--- src/rtl/kbd_pkg.sv ---
// Shared definitions for the keyboard event decoder.
//   kbd_state_e  : prefix-tracking FSM states
//   PFX_E0/PFX_F0: extended-key and break prefixes
//   DROP_BYTES   : keyboard response bytes that never become events
//   EV_W         : event word width {ext, brk, key[7:0]}
package kbd_pkg;

  localparam int EV_W = 10;

  localparam logic [7:0] PFX_E0 = 8'hE0;
  localparam logic [7:0] PFX_F0 = 8'hF0;

  // Self-test pass, ack, resend, echo, error/overrun bytes.
  localparam int N_DROP = 6;
  localparam logic [N_DROP*8-1:0] DROP_BYTES = {8'hAA, 8'hFA, 8'hFE, 8'hEE, 8'h00, 8'hFF};

  typedef enum logic [1:0] {
    ST_IDLE    = 2'd0,
    ST_GOT_E0  = 2'd1,
    ST_GOT_F0  = 2'd2,
    ST_GOT_E0F0 = 2'd3
  } kbd_state_e;

  function automatic logic is_drop_byte(input logic [7:0] b);
    logic hit;
    hit = 1'b0;
    for (int i = 0; i < N_DROP; i++) begin
      if (b == DROP_BYTES[i*8 +: 8]) hit = 1'b1;
    end
    return hit;
  endfunction

endpackage

--- src/rtl/kbd_event_if.sv ---
// Bus between the PS/2 byte source / event consumer and kbd_event.
//   code        : two-byte window, [7:0] newest byte
//   ev_pop      : consumer acknowledge for the head event
//   ev_valid    : event buffer non-empty
//   ev_data     : head event {ext, brk, key}
//   ev_overflow : sticky, an event was dropped on a full buffer
// master = source/consumer side, slave = kbd_event.
interface kbd_event_if;
  import kbd_pkg::*;

  logic [15:0]     code;
  logic            ev_pop;
  logic            ev_valid;
  logic [EV_W-1:0] ev_data;
  logic            ev_overflow;

  modport master (
    output code,
    output ev_pop,
    input  ev_valid,
    input  ev_data,
    input  ev_overflow
  );

  modport slave (
    input  code,
    input  ev_pop,
    output ev_valid,
    output ev_data,
    output ev_overflow
  );

endinterface

--- src/rtl/sync_fifo.sv ---
// Show-ahead synchronous FIFO with sticky overflow flag.
//   clk, rst_n   : clock, async active-low reset
//   push_i/wdata_i : write request and data
//   pop_i        : remove head; ignored while empty
//   rdata_o      : head entry, valid whenever empty_o=0
//   empty_o, full_o
//   overflow_o   : sticky, set when a push is refused (full, no pop)
module sync_fifo #(
  parameter int WIDTH = 10,
  parameter int DEPTH = 4
) (
  input  logic             clk,
  input  logic             rst_n,
  input  logic             push_i,
  input  logic [WIDTH-1:0] wdata_i,
  input  logic             pop_i,
  output logic [WIDTH-1:0] rdata_o,
  output logic             empty_o,
  output logic             full_o,
  output logic             overflow_o
);

  localparam int AW = $clog2(DEPTH);

  logic [WIDTH-1:0] mem_q [DEPTH];
  logic [AW-1:0]    wr_ptr_q, rd_ptr_q;
  logic [AW:0]      count_q;
  logic             overflow_q;
  logic             do_push, do_pop;

  assign empty_o    = (count_q == '0);
  assign full_o     = (count_q == (AW+1)'(DEPTH));
  assign rdata_o    = mem_q[rd_ptr_q];
  assign overflow_o = overflow_q;

  // A pop on the same edge frees the slot, so a full FIFO can still accept.
  assign do_pop  = pop_i && !empty_o;
  assign do_push = push_i && (!full_o || do_pop);

  always_ff @(posedge clk or negedge rst_n) begin
    if (!rst_n) begin
      for (int i = 0; i < DEPTH; i++) mem_q[i] <= '0;
      wr_ptr_q   <= '0;
      rd_ptr_q   <= '0;
      count_q    <= '0;
      overflow_q <= 1'b0;
    end else begin
      if (do_push) begin
        mem_q[wr_ptr_q] <= wdata_i;
        wr_ptr_q        <= wr_ptr_q + 1'b1;
      end
      if (do_pop) rd_ptr_q <= rd_ptr_q + 1'b1;
      case ({do_push, do_pop})
        2'b10:   count_q <= count_q + 1'b1;
        2'b01:   count_q <= count_q - 1'b1;
        default: count_q <= count_q;
      endcase
      if (push_i && !do_push) overflow_q <= 1'b1;
    end
  end

endmodule

--- src/rtl/kbd_event.sv ---
// PS/2 scan-code to key-event decoder.
//   clk, rst_n : clock, async active-low reset
//   bus        : kbd_event_if.slave (code in, ev_pop in, ev_valid/ev_data/ev_overflow out)
// A new byte is any cycle where the code window differs from last cycle's.
// Prefix bytes E0/F0 are folded into the following key byte; the event is
// written into the FIFO on the same edge the key byte is detected.
//
// state       | meaning
// ------------+-------------------------------------------
// ST_IDLE     | no prefix pending
// ST_GOT_E0   | extended prefix seen
// ST_GOT_F0   | break prefix seen
// ST_GOT_E0F0 | extended break (E0 F0) seen
module kbd_event
  import kbd_pkg::*;
#(
  parameter int FIFO_DEPTH = 4
) (
  input logic         clk,
  input logic         rst_n,
  kbd_event_if.slave  bus
);

  logic [15:0]     code_prev_q;
  kbd_state_e      state_q, state_d;
  logic            new_byte;
  logic [7:0]      byte_in;
  logic            push;
  logic [EV_W-1:0] ev_d;
  logic            fifo_empty, fifo_full;

  assign new_byte = (bus.code != code_prev_q);
  assign byte_in  = bus.code[7:0];

  always_comb begin
    state_d = state_q;
    push    = 1'b0;
    ev_d    = {1'b0, 1'b0, byte_in};
    if (new_byte) begin
      if (byte_in == PFX_E0) begin
        // E0 always restarts an extended sequence, discarding a pending break.
        state_d = ST_GOT_E0;
      end else if (byte_in == PFX_F0) begin
        state_d = (state_q == ST_IDLE || state_q == ST_GOT_F0) ? ST_GOT_F0 : ST_GOT_E0F0;
      end else if (is_drop_byte(byte_in)) begin
        state_d = ST_IDLE;
      end else begin
        push    = 1'b1;
        ev_d    = {(state_q == ST_GOT_E0 || state_q == ST_GOT_E0F0),
                   (state_q == ST_GOT_F0 || state_q == ST_GOT_E0F0),
                   byte_in};
        state_d = ST_IDLE;
      end
    end
  end

  always_ff @(posedge clk or negedge rst_n) begin
    if (!rst_n) begin
      state_q     <= ST_IDLE;
      code_prev_q <= 16'h0000;
    end else begin
      state_q     <= state_d;
      code_prev_q <= bus.code;
    end
  end

  sync_fifo #(
    .WIDTH (EV_W),
    .DEPTH (FIFO_DEPTH)
  ) u_fifo (
    .clk        (clk),
    .rst_n      (rst_n),
    .push_i     (push),
    .wdata_i    (ev_d),
    .pop_i      (bus.ev_pop),
    .rdata_o    (bus.ev_data),
    .empty_o    (fifo_empty),
    .full_o     (fifo_full),
    .overflow_o (bus.ev_overflow)
  );

  assign bus.ev_valid = !fifo_empty;

  logic unused_full;
  assign unused_full = fifo_full;

endmodule

--- src/flat_wrapper.sv ---
// flat-port wrapper written by rule: the top's interface ports become plain ports
module kbd_event_flat import kbd_pkg::*;
#(
  parameter int FIFO_DEPTH = 4
)
  (clk, rst_n, bus_code, bus_ev_pop, bus_ev_valid, bus_ev_data, bus_ev_overflow);
  kbd_event_if bus_i ();
  input logic clk;
  input logic rst_n;
  input wire logic [$bits(bus_i.code)-1:0] bus_code;
  input wire logic [$bits(bus_i.ev_pop)-1:0] bus_ev_pop;
  output wire logic [$bits(bus_i.ev_valid)-1:0] bus_ev_valid;
  output wire logic [$bits(bus_i.ev_data)-1:0] bus_ev_data;
  output wire logic [$bits(bus_i.ev_overflow)-1:0] bus_ev_overflow;
  assign bus_i.code = bus_code;
  assign bus_i.ev_pop = bus_ev_pop;
  assign bus_ev_valid = bus_i.ev_valid;
  assign bus_ev_data = bus_i.ev_data;
  assign bus_ev_overflow = bus_i.ev_overflow;
  kbd_event #(.FIFO_DEPTH(FIFO_DEPTH)) u_core (.clk(clk), .rst_n(rst_n), .bus(bus_i));
endmodule
--- config.mk ---
export PLATFORM = asap7
export DESIGN_NAME = kbd_event_flat
export DESIGN_NICKNAME = d
export VERILOG_FILES = /design/src/rtl/kbd_pkg.sv /design/src/rtl/kbd_event_if.sv /design/src/rtl/sync_fifo.sv /design/src/rtl/kbd_event.sv /design/src/flat_wrapper.sv
export SDC_FILE = /design/constraint.sdc
export NUM_CORES = 1
export LEC_CHECK = 0
export BUFFER_PORTS_ARGS = -buffer_cell BUFx2_ASAP7_75t_R
export CAP_MARGIN = 20
export CORE_MARGIN = 2
export CORE_UTILIZATION = 40
export CORNER = BC
export DETAILED_ROUTE_END_ITERATION = 8
export GPL_TIMING_DRIVEN = 1
export SYNTH_ARGS = -nofsm -noshare
export SYNTH_HDL_FRONTEND = slang
export SYNTH_SLANG_ARGS = --single-unit
export TNS_END_PERCENT = 5
--- constraint.sdc ---
# times in ps, capacitances in fF
create_clock -name clk -period 270 [get_ports clk]
set_input_delay 13.5 -clock clk [delete_from_list [all_inputs] [get_ports clk]]
set_output_delay 13.5 -clock clk [all_outputs]
set_load 2 [all_outputs]
## After elaboration in Yosys (flattened, before gate mapping)

Index checks and enable logic that the tools add are counted.

- Bits in registers: 66
- Bits of input ports: 19
- Output and inout port bits: 12
- Logic and storage cells: 75

- Bitwise operators: 2
- Mux-type cells: 27
- Eq/ne operators: 14
- Add/sub/neg operators: 4
- Reductions and logical operators: 15
- Order comparisons: 3

Operator list:

| cell | count |
|---|---|
| $mux 10 | 7 |
| $eq 8x8->1 const B | 7 |
| $bwmux 40 | 1 |
| $bmux 10 s2 | 1 |
| $demux 10 s2 | 1 |
| $ne 16x16->1 | 1 |
| $mux 1 | 14 |
| $logic_not 8->1 | 1 |
| $eq 2x2->1 const B | 3 |
| $ge 3x3->1 const B | 2 |
| $not 2->3 | 2 |
| $pmux 3 s2 | 1 |
| $add 2x1->2 const B | 2 |
| $eq 2x1->1 const B | 2 |
| $logic_and 1x1->1 | 4 |
| $logic_or 1x1->1 | 4 |
| $mux 2 | 2 |
| $add 3x1->3 const B | 1 |
| $eq 3x3->1 const B | 1 |
| $logic_not 1->1 | 3 |
| $logic_not 3->1 | 1 |
| $lt 3x1->1 const B | 1 |
| $sub 3x1->3 const B | 1 |
| $logic_not 2->1 | 1 |
| $reduce_bool 2->1 | 1 |

## Longest topological paths before layout

Gate-level depths: netlist (run 1).

- Depth in word-level cells: 17
- Depth in mapped cells: 9
- Gate-level depth less buffers: 7

## By module

A second synthesis (run 1) with hierarchy kept.

- Cells, all modules: 334
- Area total of the unflattened synthesis: 50.593 sq um

Modules (own cells, without submodules):

| module | cells each | seq. area each (sq um) | instances | area an instance (sq um) |
|---|---|---|---|---|
| sync_fifo | 263 | 18.196 | 1 | 37.616 |
| kbd_event | 71 | 6.823 | 1 | 12.976 |

## Worst setup path before layout (run 1)

OpenSTA, ideal clock, no wires.

- Path type: register to register
- Start: register u_core.code_prev_q[9]
- End: register u_core.u_fifo.mem_q[18] in the netlist's numbering
- Required time: 255.3 ps
- Clock period less this slack: 215.4 ps
- Arrival time: 200.7 ps
- Cell stages (with the launch flop): 8
- Slack: 54.6 ps
- Cell sequence: DFFASRHQNx1 XOR2x2 AND4x1 AND5x1 AO21x2 OR5x1 BUFx2 OA21x2

- Word-level cells in the longest chain between the ends: 3
- Elaborated cells on any way between the ends: 5
- Those cells by class: 1 x eq/ne; 3 x mux; 1 x reduce/logical

RTL lines:

| what | RTL line | text |
|---|---|---|
| from (decl) | kbd_event.sv:24 | `logic [15:0] code_prev_q;` |
| from (signal assigned) | kbd_event.sv:63 | `code_prev_q <= bus.code;` |
| $ne 16x16->1 * | kbd_event.sv:32 | `assign new_byte = (bus.code != code_prev_q);` |
| $mux 10 or $mux 1 (tied branches) | kbd_event.sv:39 | `if (new_byte) begin` |
| $bwmux 40 or $logic_and 1x1->1 (tied branches) | sync_fifo.sv:49, sync_fifo.sv:38 |  |
| to (signal, indexed assignment) | sync_fifo.sv:49 | `mem_q[wr_ptr_q] <= wdata_i;` |
| to (decl) | sync_fifo.sv:25 | `logic [WIDTH-1:0] mem_q [DEPTH];` |

Every way passes the cells marked *; elsewhere a longest branch is shown, timed or not.
A chain may end at the register's enable or synchronous reset.

## Final worst setup path (run 1)

- Start: register u_core.code_prev_q[0]
- End: register u_core.u_fifo.mem_q[22] in the netlist's numbering

Same word-level chain as after synthesis.

==> impl_summary.txt, run 1 <==
----------------------------------------------------
[Run status]
  Status ... complete, no violations

[Yosys]
  Proportion of netlist area held by the largest area contributor ... between 50% and 60%
  Basic-gate share of the synthesized area counting and, or, nand and nor cells ... 18.2%
  Post-synthesis instance area ... 50.0 um^2
  Area fraction in compound gates after synthesis ... between 10% and 20%
  Mean post-synth cell area ... 0.153 um^2
  Sequential-to-total area share from yosys stat ... between 50 and 60%
  Cell accounting for the most synthesized area ... DFFASRHQNx1_ASAP7_75t_R
  Adder-cell area share of the yosys netlist ... 0%
  Total number of yosys warnings ... 1
  Combinational family with the most area after synthesis ... simple AND/OR/NAND/NOR gates
  Distinct cells, synth ... 30
  Leading cell types by total area after synthesis ... DFFASRHQNx1_ASAP7_75t_R (50%), NAND2x1_ASAP7_75t_R (9.6%), OA21x2_ASAP7_75t_R (8.8%)
  Number of flip-flops and latches in the synthesized netlist ... 66
  Main synth FF type ... DFFASRHQNx1_ASAP7_75t_R
  Count leader, synth ... DFFASRHQNx1_ASAP7_75t_R
  Leading cell types by count after synthesis ... DFFASRHQNx1_ASAP7_75t_R (66), NAND2x1_ASAP7_75t_R (55), OA21x2_ASAP7_75t_R (43)
  Xor/xnor share of the synthesized area ... under 10%
  Async set or reset register ratio after synthesis ... 100%
  Synthesized instance count ... ~330

[Timing]
  Max-slew violations ... 0
  Final Critical Period ... between 200 and 250 ps
  Max-slew headroom ... a little over a quarter
  Total Neg Setup Slack ... 0 ps
  Final hold violation count ... 0
  Clock Skew ... around 3.0 ps
  Number of setup violations in the final report ... 0
  RSZ-0062 raised after global routing ... false
  Fmax achieved ... about 4200 MHz
  Period utilization ... about nine tenths
  Transition time at the pin with the least slew margin ... between 200 and 250 ps

[Placement]
  Routability cong. ... ~0.52
  IO Port Bufs ... 30
  Post-detail-place hpwl ... 617 um
  Placed Instance Area ... roughly 56 um^2

[Pwr]
  Gate power share ... between 40 and 50%
  Cell internal power dissipation ... 1.22 mW
  Seq pwr share ... a little over a third
  Psw ... just under 700 uW
  Power Density ... ~31000 mW/mm^2
  Worst voltage drop across the vdd grid ... roughly 13000 uV
  Clock network power share ... 14.8%
  Switching portion of total power ... a little over a third
  Reported leakage power ... approximately 29 nW

[Layout]
  Fraction of layout cells with a size suffix above 1 ... 37.4%
  Antenna diodes ... 0
  Sequential cell area ... roughly 25 um^2
  Synth-to-Final Area Change ... 20.9%
  Number of nets in the finished design ... 476
  Filler instances ... around 630
  Area of the multi-input gates ... between 20 and 25 um^2
  Final Instance Area ... between 60 and 70 um^2

[Critical path]
  WP buf/inv ... 1
  Biggest fanout along the worst timing path ... 20
  Crit path capture type ... flop
  Start-to-end type of the worst setup path ... reg2reg
  Critical-path top delay cell ... DFFASRHQNx1_ASAP7_75t_R
  Element type at the critical path start ... flop
  Endpoint required time on the critical path ... ~300 ps
  CP max stage delay ... about 45 ps
  Family with the most delay on the worst path ... simple AND/OR/NAND/NOR gates
  Crit path cell chain ... XOR2x1 > AND4x1 > AND5x2 > AO21x2 > OR5x1 > BUFx3 > NAND2x1 > OA21x2
  Arrival time worst endpoint ... approximately 270 ps

[Clocking]
  H-tree Lvls ... 3
  CTS resizes ... 0
  Clock Tree Root ... BUFx4_ASAP7_75t_R
  Maximum root-to-sink buffer count ... 2
  Skew-Pair Late Insertion Delay ... 46 ps
  Clock transition at path regs ... about 16 ps
  Num CTS Buffers ... 9
  Clock sink count ... 66
  CTS tree ... done

[Routing]
  Detailed-route wire length per cell ... ~1.7 um
  M2 WL ... ~400 um
  Vias ... about 3200
  DRT antenna net count ... 0
  TritonRoute pass-1 iters ... 4
  Vias per inst ... between 5 and 6
  Sum of routed wire length over all layers ... approximately 930 um
  DRC errors left ... 0
  DRC marker count from the first detailed-route iteration ... between 100 and 150
  Highest metal layer used by the detailed router ... M5
  Wire length on M3 ... ~440 um
  M4 WL ... around 65 um

[Global routing]
  Congestion Overflow GR ... 0
  Wire length of the first global-routing pass ... approximately 1500 um
  Largest net degree at the start of global routing ... between 60 and 70
  GRT Overall Usage ... under 10%
  Via count of the first global-routing pass ... 3058

[Floorplanning]
  Cell row count ... 40
  Overall die height ... around 15 um
  Width of the chip ... 15.2 um
  Area of the die ... between 200 and 250 um^2
  Floorplan Core Area ... between 100 and 150 um^2
  I/O pin cnt ... 31
  Initial Utilization ... 41.6%

[Hold path]
  Kind of path behind the tightest hold check ... in2reg

[Job]
  Maxcap violations ... 0

----------------------------------------------------
flip-flops by register name, indices dropped and copies added (netlist names):
name and count:
u_core.u_fifo.overflow_o 1, u_core.u_fifo.count_q 3, u_core.state_q 2, u_core.code_prev_q 16, u_core.u_fifo.wr_ptr_q 2, u_core.u_fifo.rd_ptr_q 2, u_core.u_fifo.mem_q 40
power by group through the flow:
stage,Combinational (mW),Clock (mW),Sequential [mW]
floorplan,0.808,0,0.682
global placement,0.924,0,0.693
detailed placement,0.930,0,0.693
CTS,0.946,0.284,0.684
global route,0.989,0.297,0.693
finish,0.935,0.282,0.684
through the flow:
stage | hold slack (ps) | setup slack [ps] | total power, mW | cells | utilization [%]
floorplan | -3.40 | 54.6 | 1.49 | 393 | -
global placement | 16.3 | 36.0 | 1.62 | 485 | 46.4
detailed placement | 16.3 | 35.3 | 1.62 | 485 | 46.4
CTS | 1.20 | 32.1 | 1.91 | 542 | 50.3
global route | 0.702 | 22.0 | 1.98 | 542 | 50.3
finish | 2.57 | 30.3 | 1.90 | 542 | 50.3
layout by cell type, fill, tap and decap left out, types with 5 or more instances in the layout:
cell	synthesis	layout
BUFx2_ASAP7_75t_R	14	74
OA211x2_ASAP7_75t_R	11	11
BUFx3_ASAP7_75t_R	2	6
BUFx4_ASAP7_75t_R	0	9
NOR2x1_ASAP7_75t_R	13	13
NAND2x1_ASAP7_75t_R	55	55
INVx1_ASAP7_75t_R	33	33
TIEHIx1_ASAP7_75t_R	1	66
OR5x1_ASAP7_75t_R	5	5
AND3x1_ASAP7_75t_R	5	5
AO21x1_ASAP7_75t_R	24	24
DFFASRHQNx1_ASAP7_75t_R	66	66
OA21x2_ASAP7_75t_R	43	43
XOR2x2_ASAP7_75t_R	13	13
final timing paths:
| kind | start | end | slack (ps) | cells after the start |
|---|---|---|---|---|
| hold reg to reg | u_core.u_fifo.overflow_o | u_core.u_fifo.overflow_o | 47 | 2 |
| max in group asynchronous | rst_n | u_core.u_fifo.wr_ptr_q[0] | 212 | 1 |
| setup reg to reg | u_core.code_prev_q[0] | u_core.u_fifo.mem_q[22] | 30 | 8 |
| min in group asynchronous | rst_n | u_core.u_fifo.mem_q[21] | 3 | 1 |
| setup / recovery | u_core.code_prev_q[0] | u_core.u_fifo.mem_q[22] | 30 | 8 |
| hold / removal | bus_code[13] | u_core.code_prev_q[13] | 3 | 4 |
area by class of cell:
type,count,share of cell area (%)
clock buffer,15,2.84
clock inverter,1,0.121
inverter,33,2.39
multi-input combinational,204,35.2
sequential,66,41.4
tap,80,3.86
tie,66,4.77
timing repair buffer,77,9.43
worst reg2reg max path, stage delays in order (launching register included):
cell                     delay [ps]
DFFASRHQNx1_ASAP7_75t_R          45
XOR2x1_ASAP7_75t_R               20
AND4x1_ASAP7_75t_R               16
AND5x2_ASAP7_75t_R               18
AO21x2_ASAP7_75t_R               25
OR5x1_ASAP7_75t_R                34
BUFx3_ASAP7_75t_R                26
NAND2x1_ASAP7_75t_R              24
OA21x2_ASAP7_75t_R               17
kinds of logic after synthesis:
kind of cell    count (synthesis)
other cells                     1
compound gates                 86
simple gates                   97
xor+xnor                       21
buf+inv                        57
flops                          66
layer usage:
metal,GRT usage [%],up-vias
M5,1.86,0
M1,-,1258
M3,9.78,127
M6,0,0
M4,1.61,18
M2,11.8,1838
M7,0,-
timing repair:
action | in CTS | in global routing
hold buffers | 41 | 0
setup endpoints to repair | 0 | 0
setup buffers | 0 | 0
hold endpoints to repair | 50 | 0
Power figures use the tool's default switching activity.
==> run 2, diff against run 1 <==
--- a/config.mk
+++ b/config.mk
@@ -10,9 +10,12 @@
 export CORE_MARGIN = 2
 export CORE_UTILIZATION = 40
 export CORNER = BC
+export CTS_CLUSTER_DIAMETER = 50
 export DETAILED_ROUTE_END_ITERATION = 8
 export GPL_TIMING_DRIVEN = 1
 export SYNTH_ARGS = -nofsm -noshare
 export SYNTH_HDL_FRONTEND = slang
+export SYNTH_HIERARCHICAL = 1
+export SYNTH_MINIMUM_KEEP_SIZE = 0
 export SYNTH_SLANG_ARGS = --single-unit
 export TNS_END_PERCENT = 5
==> constraint.sdc (replaced) <==
# times in ps, capacitances in fF
create_clock -name clk -period 210 [get_ports clk]
set_input_delay 10.5 -clock clk [delete_from_list [all_inputs] [get_ports clk]]
set_output_delay 10.5 -clock clk [all_outputs]
set_load 2 [all_outputs]
==> run 2 against run 1 <==
  * The run now ends with negative setup slack unresolved
  * Core utilization rose by 3.3 points
  * First-iteration DRC count down 30%
  * Synthesized cell count grew 1.8%
  * Critical path type unchanged
  * Worst hold slack improved by 2.0 ps
==> impl_summary.txt, run 2 <==
----------------------------------------------------
[Yosys]
  Post-synthesis instance area ... 50.6 um^2 (was 50.0 um^2)
  Async set or reset register ratio after synthesis ... 100% (unchanged)
  Sequential-to-total area share from yosys stat ... 49.5% (was 50.0%)
  Total number of yosys warnings ... 34 (was 1)
  Leading cell types by total area after synthesis ... DFFASRHQNx1_ASAP7_75t_R (49%), OA21x2_ASAP7_75t_R (8.3%), NAND2x1_ASAP7_75t_R (8.0%) (was DFFASRHQNx1_ASAP7_75t_R (50%), NAND2x1_ASAP7_75t_R (9.6%), OA21x2_ASAP7_75t_R (8.8%))
  Proportion of netlist area held by the largest area contributor ... 49.5% (was 50.0%)
  Leading cell types by count after synthesis ... DFFASRHQNx1_ASAP7_75t_R (66), NAND2x1_ASAP7_75t_R (46), OA21x2_ASAP7_75t_R (41) (was DFFASRHQNx1_ASAP7_75t_R (66), NAND2x1_ASAP7_75t_R (55), OA21x2_ASAP7_75t_R (43))
  Mean post-synth cell area ... 0.151 um^2 (was 0.153 um^2)
  Number of flip-flops and latches in the synthesized netlist ... 66 (unchanged)
  Main synth FF type ... DFFASRHQNx1_ASAP7_75t_R (unchanged)
  Cell accounting for the most synthesized area ... DFFASRHQNx1_ASAP7_75t_R (unchanged)
  Synthesized instance count ... 334 (was 328)
  Distinct cells, synth ... 30 (unchanged)
  Count leader, synth ... DFFASRHQNx1_ASAP7_75t_R (unchanged)

[Critical path]
  Biggest fanout along the worst timing path ... 5 (was 20)
  Number of cells on the worst reg-to-reg path ... 9 (was 8)
  Worst reg2reg endpoint ... u_core/u_fifo/mem_q[13] (was u_core.u_fifo.mem_q[22])
  Arrival time worst endpoint ... 283 ps (was 272 ps)
  Element type at the critical path start ... flop (unchanged)
  Register-to-Register Setup Slack ... -31 ps (was 30 ps)
  Endpoint required time on the critical path ... 251 ps (was 302 ps)
  Start-to-end type of the worst setup path ... reg2reg (unchanged)
  Critical register-to-register path startpoint ... u_core/code_prev_q[6] (was u_core.code_prev_q[0])
  Crit path capture type ... flop (unchanged)

[Timing]
  Max-slew headroom ... 72.7% (was 26.2%)
  Number of setup violations in the final report ... 46 (was 0)
  Period utilization ... 115% (was 88.8%)
  Max-slew violations ... 0 (unchanged)
  Total Neg Setup Slack ... -1008 ps (was 0 ps)
  Fmax achieved ... 4140 MHz (was 4170 MHz)
  Final Critical Period ... 241 ps (was 240 ps)
  RSZ-0062 raised after global routing ... true (was false)
  Transition time at the pin with the least slew margin ... 87.3 ps (was 236 ps)
  Clock Skew ... 3.20 ps (was 2.97 ps)
  Final hold violation count ... 0 (unchanged)
  Final worst-path setup slack ... -31.4 ps (was 30.3 ps)

[Clocking]
  Maximum root-to-sink buffer count ... 2 (unchanged)
  Clock sink count ... 66 (unchanged)
  CTS tree ... done (unchanged)
  H-tree Lvls ... 3 (unchanged)
  Clock transition at path regs ... 16 ps (about the same)
  Num CTS Buffers ... 9 (unchanged)
  Skew-Pair Late Insertion Delay ... 46 ps (about the same)
  Clock Tree Root ... BUFx4_ASAP7_75t_R (unchanged)

[Layout]
  Fin cells ... 595 (was 542)
  Most frequent cells in the layout ... BUFx2_ASAP7_75t_R (79), DFFASRHQNx1_ASAP7_75t_R (66), TIEHIx1_ASAP7_75t_R (66) (was BUFx2_ASAP7_75t_R (74), DFFASRHQNx1_ASAP7_75t_R (66), TIEHIx1_ASAP7_75t_R (66))
  Most frequent standard cell in the layout excluding fill and tap cells ... BUFx2_ASAP7_75t_R (unchanged)
  Regs by FF count ... u_core/u_fifo/mem_q (40), u_core/code_prev_q (16), u_core/u_fifo/count_q (3) (was u_core.u_fifo.mem_q (40), u_core.code_prev_q (16), u_core.u_fifo.count_q (3))
  Synth-to-Final Area Change ... 31.2% (was 20.9%)
  Number of nets in the finished design ... 529 (was 476)
  Filler instances ... 689 (was 628)
  Register containing the most flip-flops in the final layout ... u_core/u_fifo/mem_q (was u_core.u_fifo.mem_q)
  Antenna diodes ... 0 (unchanged)
  Fraction of layout cells with a size suffix above 1 ... 45.6% (was 37.4%)
  Final Instance Area ... 66.4 um^2 (was 60.5 um^2)
  Flip-flop count of the largest register, all copies and words added ... 40 (unchanged)

[Placement]
  Post-detail-place hpwl ... 771 um (was 617 um)
  Instance count after placement with tap cells included ... 521 (was 485)
  Routability cong. ... 0.536 (was 0.516)
  Placed Instance Area ... 59.4 um^2 (was 55.7 um^2)
  IO Port Bufs ... 30 (unchanged)

[Floorplanning]
  Floorplan Core Area ... 124 um^2 (was 120 um^2)
  Area of the die ... 232 um^2 (was 231 um^2)
  I/O pin cnt ... 31 (unchanged)
  Initial Utilization ... 40.9% (was 41.6%)
  Cell row count ... 41 (was 40)
  Width of the chip ... 15.2 um (about the same)
  Overall die height ... 15.2 um (about the same)

[Hold path]
  Terminating pin of the worst hold path ... u_core/code_prev_q[5] (was u_core.code_prev_q[13])
  Worst hold path depth ... 4 (unchanged)
  Kind of path behind the tightest hold check ... in2reg (unchanged)
  Start point of the worst hold path ... bus_code[5] (was bus_code[13])

[Global routing]
  GRT Overall Usage ... 5.95% (was 5.11%)
  Congestion Overflow GR ... 0 (unchanged)
  Largest net degree at the start of global routing ... 48 (was 67)
  Wire length of the first global-routing pass ... 1750 um (was 1500 um)
  Via count of the first global-routing pass ... 3466 (was 3058)

[Job]
  Maxcap violations ... 0 (unchanged)

[Run status]
  Failing checks ... negative setup slack
  Status ... complete, but fails checks (was complete, no violations)

[Routing]
  Sum of routed wire length over all layers ... 1100 um (was 925 um)
  Vias ... 3689 (was 3241)
  DRT antenna net count ... 0 (unchanged)
  Detailed-route wire length per cell ... 1.84 um (was 1.71 um)
  DRC marker count from the first detailed-route iteration ... 78 (was 111)
  DRC errors left ... 0 (unchanged)
  TritonRoute pass-1 iters ... 2 (was 4)
  Vias per inst ... 6.20 (was 5.98)

[Pwr]
  Worst voltage drop across the vdd grid ... 16800 uV (was 12500 uV)
  Power Density ... 39100 mW/mm^2 (was 31400 mW/mm^2)
  Reported leakage power ... 34.8 nW (was 29.2 nW)

----------------------------------------------------
## run 2: routing by layer
| layer | track usage [%] | vias up | wire length (um) |
|---|---|---|---|
| M5 | 1.64 | 0 | 24 |
| M1 | - | 1407 | - |
| M2 | 13.9 | 2095 | 450 |
| M7 | 0 | - | 0 |
| M3 | 11.7 | 168 | 549 |
| M4 | 1.71 | 19 | 72 |
| M6 | 0 | 0 | 0 |
## run 2: report_power, final
part           switching, mW  internal (mW)
sequential             0.141          0.705
combinational          0.607          0.731
clock                  0.162          0.251
total                  0.910           1.69
## run 2: kinds of logic after synthesis
| logic type | synth area share, % |
|---|---|
| compound gates | 18.9 |
| xor+xnor | 6.66 |
| flops | 49.5 |
| other cells | 0.173 |
| buf+inv | 5.56 |
| simple gates | 19.2 |
## run 2: cell type report
cell class	instances	area, um^2	area share (%)
tie cells	66	2.89	4.35
repair buffers	116	9.52	14.3
inverters	33	1.47	2.22
well taps	82	2.39	3.60
clock buffers	14	2.03	3.05
multi-input cells	218	23.1	34.7
flip-flops and latches	66	25.0	37.7
## run 2: worst max path at each step
stage / cells past startpoint / slack (ps) / start / endpoint
after floorplan: 10 / -25 / u_core/code_prev_q[9] / u_core/u_fifo/mem_q[28]
after global placement: 9 / -36 / u_core/code_prev_q[1] / u_core/u_fifo/mem_q[7]
after detailed placement: 9 / -38 / u_core/code_prev_q[9] / u_core/u_fifo/mem_q[1]
after CTS: 9 / -29 / u_core/code_prev_q[6] / u_core/u_fifo/mem_q[13]
after global routing: 9 / -37 / u_core/code_prev_q[6] / u_core/u_fifo/mem_q[17]
final: 9 / -31 / u_core/code_prev_q[6] / u_core/u_fifo/mem_q[13]
## run 2: metrics by stage
stage | hold slack [ps] | setup WS (ps) | total power, mW | utilization (%)
floorplan | -6.40 | -25.0 | 1.89 | -
global placement | 13.3 | -36.2 | 2.11 | 48.0
detailed placement | 13.6 | -38.4 | 2.12 | 48.0
CTS | 3.94 | -29.2 | 2.59 | 53.4
global route | 2.87 | -37.0 | 2.69 | 53.6
finish | 4.52 | -31.4 | 2.60 | 53.6
## run 2: timing repair
item / 4_1_cts / 5_1_grt
setup buffers: 1 / 1
cloned: 2 / 0
pin swaps: 22 / 5
resized for setup: 8 / 7
setup endpoints to repair: 55 / 55
hold buffers: 55 / 1
endpoints found under the hold margin: 41 / 5
## run 2: worst max-delay path: stages, from the launching register on
cell and delay (ps):
DFFASRHQNx1_ASAP7_75t_R 42, XOR2x2_ASAP7_75t_R 26, AND4x1_ASAP7_75t_R 25, AND5x2_ASAP7_75t_R 26, AOI21x1_ASAP7_75t_R 10, AND2x4_ASAP7_75t_R 19
OA211x2_ASAP7_75t_R 37, BUFx6f_ASAP7_75t_R 19, AND3x1_ASAP7_75t_R 13, AO21x2_ASAP7_75t_R 18
==> run 3, diff against run 2 <==
--- a/config.mk
+++ b/config.mk
@@ -13,6 +13,8 @@
 export CTS_CLUSTER_DIAMETER = 50
 export DETAILED_ROUTE_END_ITERATION = 8
 export GPL_TIMING_DRIVEN = 1
+export MAX_ROUTING_LAYER = M5
+export SETUP_SLACK_MARGIN = 10.0
 export SYNTH_ARGS = -nofsm -noshare
 export SYNTH_HDL_FRONTEND = slang
 export SYNTH_HIERARCHICAL = 1
==> run 3 against run 2 <==
  * The flow still finishes with violations (negative setup slack)
  * Worst hold slack worse by 2.2 ps
  * Combinational power hardly changed
  * Power is 0.85% higher
  * Largest cell class unchanged
  * First-iteration DRC count is 38% higher
  * Flip-flop and latch count stayed put
  * Non-clock buffer count is 1 lower
  * Global-route usage is 1.7 points higher
  * Design area is 0.15% higher
  * Sequential share of layout area is 0.058 points lower
  * Clock-buffer cell count stayed put
  * Critical path depth stayed put
  * Final cell count is 0.17% higher
==> impl_summary.txt, run 3 (synthesized netlist as in run 2, its figures left out) <==
----------------------------------------------------
[Job]
  Maxcap violations ... 0 (unchanged)

[Global routing]
  Congestion Overflow GR ... 0 (unchanged)
  Via count of the first global-routing pass ... 3429 (was 3466)
  Fraction of M3 tracks used by global routing ... 11.4% (was 11.7%)
  Largest net degree at the start of global routing ... 48 (unchanged)
  M2 track demand over resource in global routing ... 13.6% (was 13.9%)
  Most used routing layer ... M2 (unchanged)
  Grt M4 use ... 1.25% (was 1.71%)
  Wire length of the first global-routing pass ... 1720 um (was 1750 um)
  GRT Overall Usage ... 7.65% (was 5.95%)

[Critical path]
  Biggest fanout along the worst timing path ... 5 (unchanged)
  Start-to-end type of the worst setup path ... reg2reg (unchanged)
  Arrival time worst endpoint ... 281 ps (was 283 ps)
  CP max stage delay ... 41 ps (was 42 ps)
  Register-to-Register Setup Slack ... -29 ps (was -31 ps)
  Critical-path top delay cell ... DFFASRHQNx1_ASAP7_75t_R (unchanged)
  Element type at the critical path start ... flop (unchanged)
  Crit path capture type ... flop (unchanged)
  Endpoint required time on the critical path ... 252 ps (was 251 ps)
  Crit path cell chain ... XOR2x2 > AND4x1 > AND5x2 > AOI21x1 > AND2x4 > OA211x2 > BUFx6f > AND3x1 > AO21x2 (unchanged)

[Layout]
  Most frequent cells in the layout ... BUFx2_ASAP7_75t_R (76), DFFASRHQNx1_ASAP7_75t_R (66), TIEHIx1_ASAP7_75t_R (66) (was BUFx2_ASAP7_75t_R (79), DFFASRHQNx1_ASAP7_75t_R (66), TIEHIx1_ASAP7_75t_R (66))
  Fraction of layout cells with a size suffix above 1 ... 45.7% (was 45.6%)
  Final Instance Area ... 66.5 um^2 (was 66.4 um^2)
  Antenna diodes ... 0 (unchanged)
  Filler instances ... 661 (was 689)
  Regs by FF count ... u_core/u_fifo/mem_q (40), u_core/code_prev_q (16), u_core/u_fifo/count_q (3) (unchanged)
  Register containing the most flip-flops in the final layout ... u_core/u_fifo/mem_q (unchanged)
  Synth-to-Final Area Change ... 31.4% (was 31.2%)
  Number of nets in the finished design ... 528 (was 529)
  Flip-flop count of the largest register, all copies and words added ... 40 (unchanged)
  Most frequent standard cell in the layout excluding fill and tap cells ... BUFx2_ASAP7_75t_R (unchanged)

[Routing]
  Vias ... 3623 (was 3689)
  Wire length on M3 ... 525 um (was 549 um)
  Sum of routed wire length over all layers ... 1080 um (was 1100 um)
  DRC errors left ... 0 (unchanged)
  Detailed-route wire length per cell ... 1.81 um (was 1.84 um)
  M4 WL ... 65 um (was 72 um)
  DRC marker count from the first detailed-route iteration ... 108 (was 78)
  TritonRoute pass-1 iters ... 3 (was 2)
  M2 WL ... 445 um (was 450 um)
  DRT antenna net count ... 0 (unchanged)
  Vias per inst ... 6.08 (was 6.20)

[Clocking]
  Clock transition at path regs ... 16 ps (about the same)
  Clock Tree Root ... BUFx4_ASAP7_75t_R (unchanged)
  CTS tree ... done (unchanged)
  Maximum root-to-sink buffer count ... 2 (unchanged)
  Skew-Pair Late Insertion Delay ... 46 ps (about the same)
  Clock sink count ... 66 (unchanged)
  H-tree Lvls ... 3 (unchanged)
  Num CTS Buffers ... 9 (unchanged)

[Timing]
  Max-slew headroom ... 73.2% (was 72.7%)
  Period utilization ... 114% (was 115%)
  Final Critical Period ... 239 ps (was 241 ps)
  Max-slew violations ... 0 (unchanged)
  Number of setup violations in the final report ... 45 (was 46)
  Fmax achieved ... 4180 MHz (was 4140 MHz)
  Total Neg Setup Slack ... -964 ps (was -1008 ps)
  Final hold violation count ... 0 (unchanged)
  Transition time at the pin with the least slew margin ... 85.7 ps (was 87.3 ps)
  RSZ-0062 raised after global routing ... true (unchanged)
  Final worst-path setup slack ... -29.4 ps (was -31.4 ps)
  Clock Skew ... 3.18 ps (was 3.20 ps)

[Run status]
  Failing checks ... negative setup slack (unchanged)
  Status ... complete, but fails checks (unchanged)

[Floorplanning]
  Cell row count ... 41 (unchanged)
  I/O pin cnt ... 31 (unchanged)
  Overall die height ... 15.2 um (unchanged)
  Initial Utilization ... 40.9% (unchanged)
  Area of the die ... 232 um^2 (unchanged)
  Floorplan Core Area ... 124 um^2 (unchanged)
  Width of the chip ... 15.2 um (unchanged)

[Hold path]
  Kind of path behind the tightest hold check ... in2reg (unchanged)

[Pwr]
  Power Density ... 39400 mW/mm^2 (was 39100 mW/mm^2)
  Overall power of the completed layout ... 2.62 mW (was 2.60 mW)
  Worst voltage drop across the vdd grid ... 17900 uV (was 16800 uV)
  Reported leakage power ... 34.8 nW (about the same)

[Placement]
  Placed Instance Area ... 59.4 um^2 (unchanged)
  Post-detail-place hpwl ... 770 um (was 771 um)
  Routability cong. ... 0.593 (was 0.536)
  IO Port Bufs ... 30 (unchanged)

----------------------------------------------------
run 3: cell types whose count changed in the layout (fill, tap and decap cells not counted):
cell / delta
BUFx3_ASAP7_75t_R: +2
BUFx2_ASAP7_75t_R: -3
INVx3_ASAP7_75t_R: +2
run 3: worst paths after layout:
path	start	end	cells past startpoint
max	u_core/code_prev_q[1]	u_core/u_fifo/mem_q[17]	9
min	bus_code[2]	u_core/u_fifo/mem_q[32]	3
max reg2reg	u_core/code_prev_q[1]	u_core/u_fifo/mem_q[17]	9
min reg2reg	u_core/state_q[1]	u_core/state_q[1]	1
max in group asynchronous	rst_n	u_core/code_prev_q[1]	5
min in group asynchronous	rst_n	u_core/u_fifo/mem_q[0]	5
run 3: what timing repair did:
item	in CTS	in global routing
hold endpoints to repair	44	3
endpoints found under the setup margin	56	56
hold buffers	55	1
gates cloned	2	0
setup buffers	1	0
pin swaps	25	0
resized for setup	17	1
run 3: layout make-up:
cell class                      instances  area (um^2)  share of cell area (%)
Inverter                               33         1.47                    2.22
Multi-Input combinational cell        218         23.1                    34.7
Sequential cell                        66         25.0                    37.6
Clock buffer                           14         2.03                    3.05
Tie cell                               66         2.89                    4.34
Timing Repair Buffer                  115         9.48                    14.3
Tap cell                               82         2.39                    3.60
Clock inverter                          2        0.146                   0.219
run 3: critical path: cells and delay by family, from the launching register on:
| family | cells | cell delay (ps) |
|---|---|---|
| buf+inv | 1 | 19 |
| xor+xnor | 1 | 26 |
| simple gates | 4 | 82 |
| flops | 1 | 41 |
| compound gates | 3 | 65 |
run 3: where the power goes:
group	internal [mW]	leakage, nW	switching, mW	total, mW
combinational	0.739	25.2	0.608	1.35
sequential	0.705	7.83	0.140	0.845
clock	0.256	1.85	0.172	0.428
total	1.70	34.8	0.920	2.62
run 3: layer usage:
| layer | share of wire (%) | vias up |
|---|---|---|
| M1 | - | 1407 |
| M2 | 41 | 2048 |
| M3 | 49 | 145 |
| M4 | 6.0 | 23 |
| M5 | 3.7 | 0 |
| M6 | 0 | 0 |
| M7 | 0 | - |
run 3: metrics by stage:
step | utilization [%] | instances | setup WS, ps | hold WS, ps
floorplan | - | 398 | -25.0 | -6.40
global placement | 48.0 | 521 | -36.0 | 13.3
detailed placement | 48.0 | 521 | -39.5 | 13.5
finish | 53.7 | 596 | -29.4 | 2.32
global route | 53.7 | 596 | -36.2 | 1.05
CTS | 53.6 | 595 | -28.8 | 1.00
